==> src/rtl/adr_pwrfail_detect.sv <==
// adr_pwrfail_detect: PWROK/SLP_S3# conditioning, surprise power-loss detect and ADR handshake watchdog
module adr_pwrfail_detect #(
  parameter int FILTER_CNT  = 4,
  parameter int TIMEOUT_CNT = 200
) (
  input  logic iClk,
  input  logic iRst_n,
  input  logic iAdrEna,
  input  logic iPwrGdPsuRaw,
  input  logic iFmSlp3Pld_n,
  input  logic iFmAdrComplete,
  input  logic iFmAdrAck_n,
  output logic oPwrGdPsuFilt,
  output logic oAdrEvent,
  output logic oAdrDone,
  output logic oAdrTimeout,
  output logic oAdrBusy
);
  localparam int FW = $clog2(FILTER_CNT + 1);
  localparam int TW = $clog2(TIMEOUT_CNT + 1);
  typedef enum logic [2:0] {DISARMED, ARMED, EVENT, WAIT_ACK, DONE, TIMEOUT} state_t;
  state_t state, stateNext;
  logic [1:0] pwrSync, slpSync;
  logic [FW-1:0] filtCnt;
  logic [TW-1:0] tCnt;
  logic pwrFiltQ, pwrFall, slpOk, tExpire, busyNext;
  assign slpOk    = slpSync[1];
  assign pwrFall  = pwrFiltQ & ~oPwrGdPsuFilt;
  assign tExpire  = tCnt == TW'(TIMEOUT_CNT - 1);
  assign busyNext = (stateNext == EVENT) || (stateNext == WAIT_ACK);
  always_ff @(posedge iClk) begin
    if (!iRst_n) begin
      pwrSync       <= '0;
      slpSync       <= '0;
      pwrFiltQ      <= 1'b0;
      oPwrGdPsuFilt <= 1'b0;
      filtCnt       <= '0;
    end else begin
      pwrSync  <= {pwrSync[0], iPwrGdPsuRaw};
      slpSync  <= {slpSync[0], iFmSlp3Pld_n};
      pwrFiltQ <= oPwrGdPsuFilt;
      if (pwrSync[1] == oPwrGdPsuFilt) filtCnt <= '0;
      else if (filtCnt == FW'(FILTER_CNT - 1)) begin
        oPwrGdPsuFilt <= pwrSync[1];
        filtCnt       <= '0;
      end else filtCnt <= filtCnt + 1'b1;
    end
  end
  // Orderly shutdown is checked before the power fall so a coincident SLP_S3# drop disarms
  always_comb begin
    stateNext = state;
    case (state)
      DISARMED:      stateNext = (oPwrGdPsuFilt && slpOk) ? ARMED : DISARMED;
      ARMED:         stateNext = !slpOk ? DISARMED : pwrFall ? EVENT : ARMED;
      EVENT:         stateNext = iFmAdrComplete ? WAIT_ACK : tExpire ? TIMEOUT : EVENT;
      WAIT_ACK:      stateNext = !iFmAdrAck_n ? DONE : tExpire ? TIMEOUT : WAIT_ACK;
      DONE, TIMEOUT: stateNext = slpOk ? state : DISARMED;
      default:       stateNext = DISARMED;
    endcase
    if (!iAdrEna) stateNext = DISARMED;
  end
  always_ff @(posedge iClk) begin
    if (!iRst_n) begin
      state       <= DISARMED;
      tCnt        <= '0;
      oAdrEvent   <= 1'b0;
      oAdrBusy    <= 1'b0;
      oAdrDone    <= 1'b0;
      oAdrTimeout <= 1'b0;
    end else begin
      state       <= stateNext;
      tCnt        <= (stateNext != state || !busyNext) ? '0 :
                     (tCnt == TW'(TIMEOUT_CNT)) ? tCnt : tCnt + 1'b1;
      oAdrEvent   <= busyNext;
      oAdrBusy    <= busyNext;
      oAdrDone    <= stateNext == DONE;
      oAdrTimeout <= stateNext == TIMEOUT;
    end
  end
endmodule
==> config.mk <==
export PLATFORM = ihp-sg13g2
export DESIGN_NAME = adr_pwrfail_detect
export DESIGN_NICKNAME = d
export VERILOG_FILES = /design/src/rtl/adr_pwrfail_detect.sv
export SDC_FILE = /design/constraint.sdc
export NUM_CORES = 1
export LEC_CHECK = 0
export BUFFER_PORTS_ARGS = -buffer_cell sg13g2_buf_2
export CAP_MARGIN = 20
export CORE_AREA = 20 20 83 86
export DETAILED_ROUTE_END_ITERATION = 12
export DIE_AREA = 0 0 103 106
export GPL_ROUTABILITY_DRIVEN = 0
export PLACE_DENSITY = 0.74
export SYNTH_ARGS = -nofsm -noshare
export SYNTH_HDL_FRONTEND = slang
export SYNTH_SLANG_ARGS = --single-unit
==> constraint.sdc <==
create_clock -name iClk -period 1.2 [get_ports iClk]
set_input_delay 0.3 -clock iClk [delete_from_list [all_inputs] [get_ports iClk]]
set_output_delay 0.3 -clock iClk [all_outputs]
set_load 0.05 [all_outputs]
==> flow_summary.ini, run 1 <==
[floorplanning]
die_h_um = 106
design.die.area_um2 = 10900
die_width_um = 103
tapCellCount = 0
initial_core_utilization_pct = 53.9
placeableCoreArea_um2 = 3770
top_level_ports = 12
placement_rows = 16

[clocking]
clk_root_buffer_cell = sg13g2_buf_2
ctsResizeCount = 0
clockBufferDepth = 2
clock_sink_count = 22
cts_hold_buffers = 0
cts_made_buffers = 5
cts.reportedPaths.clkPinSlew_ps = 70
cts.htree.levels = 2
cts_tree = built
clk_latency_ps = 200

[synthesis]
yosysWarnings = 1
netlist_top_cells_area = sg13g2_dfrbpq_1 (53%), sg13g2_a221oi_1 (6.4%), sg13g2_nand2_1 (3.6%), sg13g2_and2_1 (3.1%), sg13g2_xnor2_1 (2.9%)
ys_ff_latch = 22
synth_area_leader_cell = sg13g2_dfrbpq_1
share_of_cell_area_taken_by_muxes_after_synthesis_pct = 0.892
synth_compound_gate_area_share_pct = 12.7
synth_top_cells_by_count = sg13g2_dfrbpq_1 (22), sg13g2_nand2_1 (10), sg13g2_a221oi_1 (9)
syn_area_per_cell_um2 = 18.0
synth.top_cell.area_share_pct = 53.0
synthXorXnorAreaFrac_pct = 5.00
post_synth_and_or_nand_nor_area_fraction_pct = 24.7
portion_of_the_post_synthesis_area_used_by_sequential_elements_pct = 53.0
synth_comb_area_leader = simple AND/OR/NAND/NOR gates
most_used_standard_cell_by_instance_count_after_synthesis = sg13g2_dfrbpq_1
postSynth.topFlopCell = sg13g2_dfrbpq_1
synthCells = 113
synthDistinctLibCells = 30
syn-cell-area_um2 = 2030

[worst_setup_path]
cpPeakStageDelay_ps = 230
timing_worst_setup_path_type = flip-flop to flip-flop
cp-end-kind = flip-flop
timing.critical_path.arrival_ps = 1180
critical_path.cell_chain = nand2_1 -> nor4_2 -> or4_1 -> buf_2 -> a221oi_1
worst-path-buf-inv = 1
path_max_fanout = 8
cp-start-kind = flip-flop
worst_ep_required_time_ps = 1270
critical-path-top-delay-family = simple AND/OR/NAND/NOR gates
critical-path-slowest-cell = sg13g2_dfrbpq_1

[timing]
finalClockSkew_ps = 3.91
final.min_clock_period_ps = 1110
final_min_period_over_clock_period_pct = 92.7
final-max-slew-violation-count = 0
achievable-frequency_mhz = 899
rsz0062_at_grt = false
finalSetupViolCount = 0
max_slew.worst_pin.slew_ps = 197
drv_fanout = 0
final_hold_viol_count = 0
timing.max_slew.rel_slack_pct = 92.1
setup_total_negative_slack_ps = 0

[route]
num_vias = 897
via_per_inst = 5.68
drt_pre_antenna_iters = 4
wl_um = 3100
route.detailed.wl_per_inst_um = 19.6
drcViolationCount = 0
ant_nets = 0
drt_iter0_drc = 42

[hold_path]
worstHoldPathType = input port to flip-flop

[grt]
grt_pass1_vias = 871
grt-ovfl-total = 0
initial_antenna_violation_count = 0
grt_pass1_wl_um = 5140
grt_usage_pct = 4.37
grt_max_degree = 9

[finish]
total_number_of_nets_in_the_final_design = 165
num_antenna_cells = 0
areaGrowthSynthToFinish_pct = 16.9
final_util_pct = 63.0
layout.filler_cells = 200
final_layout_size_suffix_gt1_share_pct = 14.6

[power_and_ir_drop]
power.combinational.fraction_pct = 2.3
power_density_nw_per_um2 = 531
power_report.internal_total_w = 0.00109
sequentialPowerShare_pct = 78.5
net_switching_component_of_the_power_w = 0.000173
clock_network_power_share_pct = 19.2
irDropWorstVdd_uv = 4230
leakage_nw = 96.9
power.switching_fraction_pct = 13.7

[flow_run]
timing.max_cap.violations = 0

[placement]
hpwl_um = 2350
numPortBuffers = 11

[outcome]
outcome = finished, final reports clean
## routing by layer
metal,track usage [%],wire [µm]
Metal5,0,0
Metal4,0,82
Metal3,6.29,1200
Metal2,12.1,1820
## cells in the final DEF, fill, tap and decap left out, types with 3 or more instances in the layout
| cell type | instances |
|---|---|
| sg13g2_nor3_1 | 3 |
| sg13g2_tiehi | 22 |
| sg13g2_xor2_1 | 3 |
| sg13g2_xnor2_1 | 4 |
| sg13g2_nand2b_1 | 4 |
| sg13g2_a221oi_1 | 9 |
| sg13g2_inv_1 | 6 |
| sg13g2_buf_1 | 7 |
| sg13g2_nor2b_1 | 5 |
| sg13g2_nand2_1 | 10 |
| sg13g2_nor2_1 | 5 |
| sg13g2_and2_1 | 7 |
| sg13g2_nand3_1 | 5 |
| sg13g2_o21ai_1 | 6 |
| sg13g2_a21oi_1 | 4 |
| sg13g2_buf_2 | 18 |
| sg13g2_dfrbpq_1 | 22 |
## power groups by stage
stage	logic (W)	clock network (W)	registers, W
2_1_floorplan	0.0000154	0	0.00101
3_3_place_gp	0.0000267	0	0.00101
3_5_place_dp	0.0000276	0	0.00101
4_1_cts	0.0000277	0.000251	0.000991
5_1_grt	0.0000330	0.000279	0.000989
6_report	0.0000288	0.000242	0.000992
## sequential cells by signal, indices dropped and copies added (netlist names)
name           count
filtCnt            3
oAdrBusy           1
oAdrDone           1
oAdrTimeout        1
oPwrGdPsuFilt      1
pwrFiltQ           1
pwrSync            2
slpSync            2
state              2
tCnt               8
## worst paths after layout
kind / to / slack [ps] / cells after the start / startpoint
min: slpSync[0] / 250 / 2 / iFmSlp3Pld_n
min reg2reg: slpSync[1] / 270 / 1 / slpSync[0]
max reg2reg: tCnt[1] / 90 / 5 / tCnt[6]
max: tCnt[1] / 90 / 5 / tCnt[6]
## repair_timing
action	CTS	global route
endpoints found under the hold margin	0	0
setup buffers	0	4
endpoints found under the setup margin	0	7
## area by class of cell
cell class	instances	area, µm²	area share [%]
clock inverter	2	10.9	0.458
clock buffer	5	45.4	1.91
inverter	4	21.8	0.915
sequential	22	1080	45.3
tie	22	160	6.71
timing repair buffer	21	183	7.70
multi-input combinational	82	880	37.0
## kinds of logic after synthesis
kind of cell              count (synthesis)
DFF                                      22
buffers and inverters                     8
and+or+nand+nor                          52
AOI/OAI and AO/OA                        22
xor gates and xnor gates                  7
other                                     1
muxes                                     1
## per-stage QoR
stage | area, µm² | setup WS [ps] | hold slack [ps] | cells | power (W)
after floorplan | 2190 | 83.2 | 249 | 134 | 0.00103
after global placement | 2290 | 118 | 250 | 147 | 0.00104
after detailed placement | 2290 | 51.3 | 255 | 147 | 0.00104
after CTS | 2340 | 73.7 | 235 | 154 | 0.00127
after global routing | 2380 | 10.6 | 214 | 158 | 0.00130
final | 2380 | 87.9 | 248 | 158 | 0.00126
Note: power is estimated with default switching activity, not from simulation.
==> run 2: changes to the inputs <==
==> constraint.sdc (replaced) <==
create_clock -name iClk -period 1.2 [get_ports iClk]
set_input_delay 0.12 -clock iClk [delete_from_list [all_inputs] [get_ports iClk]]
set_output_delay 0.12 -clock iClk [all_outputs]
set_load 0.05 [all_outputs]
==> run 2 against run 1 <==
- sequential power is essentially flat
- wire length down 0.71%
- critical path depth unchanged
- critical path type unchanged
- largest power group unchanged
==> flow_summary.ini, run 2 (synthesized netlist as in run 1, its figures left out) <==
[placement]
numPortBuffers = 11
cell_count_after_placement = 148
dp_slack_ps = 58.0
hpwl_um = 2390

[worst_setup_path]
worst_ep_required_time_ps = 1270
timing.critical_path.arrival_ps = 1170
r2r_path_start = tCnt[1]
cp-start-kind = flip-flop
rr_endpoint = tCnt[5]
cp-end-kind = flip-flop
r2r.worst_path.cells = 5
path_max_fanout = 5
timing_worst_setup_path_type = flip-flop to flip-flop
slack_of_the_worst_reg_to_reg_path_ps = 100

[finish]
biggestRegsByFlops = tCnt: 8 flops, filtCnt: 3 flops
num_antenna_cells = 0
post_layout_nonfiller_instances = 159
total_number_of_nets_in_the_final_design = 166
final_layout_size_suffix_gt1_share_pct = 13.2
top_register = tCnt
multi_input_combinational_cell_area_um2 = 880
layout.filler_cells = 205
number_of_flip_flops_under_the_largest_register_name = 8
ff_latch_area_um2 = 1080
areaGrowthSynthToFinish_pct = 16.9
layout.cells.most_common_list = sg13g2_dfrbpq_1 (22), sg13g2_tiehi (22), sg13g2_buf_2 (17), sg13g2_nand2_1 (10), sg13g2_buf_1 (10)

[outcome]
outcome = finished, final reports clean

[grt]
grt_pass1_wl_um = 4920
initial_antenna_violation_count = 0
grt_usage_pct = 4.27
grt_pass1_vias = 882
grt_max_degree = 9
grt-ovfl-total = 0

[route]
route.detailed.wl_per_inst_um = 19.4
drt_pre_antenna_iters = 4
metal3_wirelength_um = 1190
drt_iter0_drc = 45
wirelength_metal2_um = 1650
top_signal_layer_used = Metal4
via_per_inst = 5.67
wl_um = 3080
ant_nets = 0
num_vias = 902
drcViolationCount = 0
routed-wl-metal4_um = 233

[power_and_ir_drop]
leakage_nw = 94.4
power_density_nw_per_um2 = 530
irDropWorstVdd_uv = 4600

[timing]
achievable-frequency_mhz = 913
max_slew.worst_pin.slew_ps = 196
finalClockSkew_ps = 3.13
worst_slack_ps = 104
final-max-slew-violation-count = 0
final_min_period_over_clock_period_pct = 91.3
final_hold_viol_count = 0
hold_ws_ps = 65.4
drv_fanout = 0
final.min_clock_period_ps = 1100
timing.max_slew.rel_slack_pct = 92.2
setup_total_negative_slack_ps = 0
finalSetupViolCount = 0
rsz0062_at_grt = false

[clocking]
cts_made_buffers = 5
clk_latency_ps = 200
clock_sink_count = 22
cts_post_setup_buffers_inserted = 0
clockBufferDepth = 2
ctsResizeCount = 0
clk_root_buffer_cell = sg13g2_buf_2
cts_tree = built
cts.reportedPaths.clkPinSlew_ps = 60
cts.htree.levels = 2
cts_hold_buffers = 0

[floorplanning]
die_width_um = 103
placement_rows = 16
tapCellCount = 0
design.die.area_um2 = 10900
die_h_um = 106
initial_core_utilization_pct = 53.9
top_level_ports = 12
placeableCoreArea_um2 = 3770

[hold_path]
min-delay-start = iFmSlp3Pld_n
min_delay_path_depth = 2
worstHoldPathType = input port to flip-flop
worst_hold_path.endpoint = slpSync[0]

[flow_run]
timing.max_cap.violations = 0
run 2: cell types whose count changed in the layout (fill, tap and decap cells not counted), sizes merged:
cell  delta
buf      +1
run 2: cell type report:
| cell class | instances | area share (%) |
|---|---|---|
| clock buffers | 5 | 1.91 |
| clock inverters | 2 | 0.458 |
| inverters | 4 | 0.916 |
| multi-input cells | 82 | 37.0 |
| flip-flops and latches | 22 | 45.3 |
| tie cells | 22 | 6.72 |
| repair buffers | 22 | 7.63 |
run 2: how the worst max path moves through the flow:
stage | from | to | slack [ps] | depth (start not counted)
after CTS | tCnt[1] | tCnt[7] | 50 | 5
after detailed placement | tCnt[1] | tCnt[7] | 60 | 5
after global placement | tCnt[0] | tCnt[5] | 120 | 5
after floorplan | oAdrBusy | tCnt[0] | 80 | 4
after global routing | tCnt[1] | tCnt[2] | 20 | 5
final | tCnt[1] | tCnt[5] | 100 | 5
run 2: critical path, cell delays in order, from the launching register on:
cell             delay (ps)
sg13g2_dfrbpq_1         230
sg13g2_nand3_1          170
sg13g2_nor4_2           190
sg13g2_or4_1            170
sg13g2_buf_1            110
sg13g2_a221oi_1         100
run 2: metrics by stage:
step | cell area (µm²) | total power [W] | util, %
final | 2380 | 0.00126 | 63.0
after floorplan | 2190 | 0.00103 | -
after CTS | 2350 | 0.00127 | 62.2
after global routing | 2380 | 0.00130 | 63.0
after detailed placement | 2290 | 0.00104 | 60.7
after global placement | 2290 | 0.00104 | 60.7
run 2: power breakdown:
part           total (W)  switching (W)  internal (W)
combinational  0.0000278      0.0000165     0.0000113
sequential      0.000992     0.00000192      0.000990
clock           0.000241       0.000152     0.0000882
run 2: per-layer routing:
layer   vias up  track usage [%]
Metal3       41             5.89
Metal1      489                -
Metal2      372             11.4
Metal5        -                0
Metal4        0            0.782
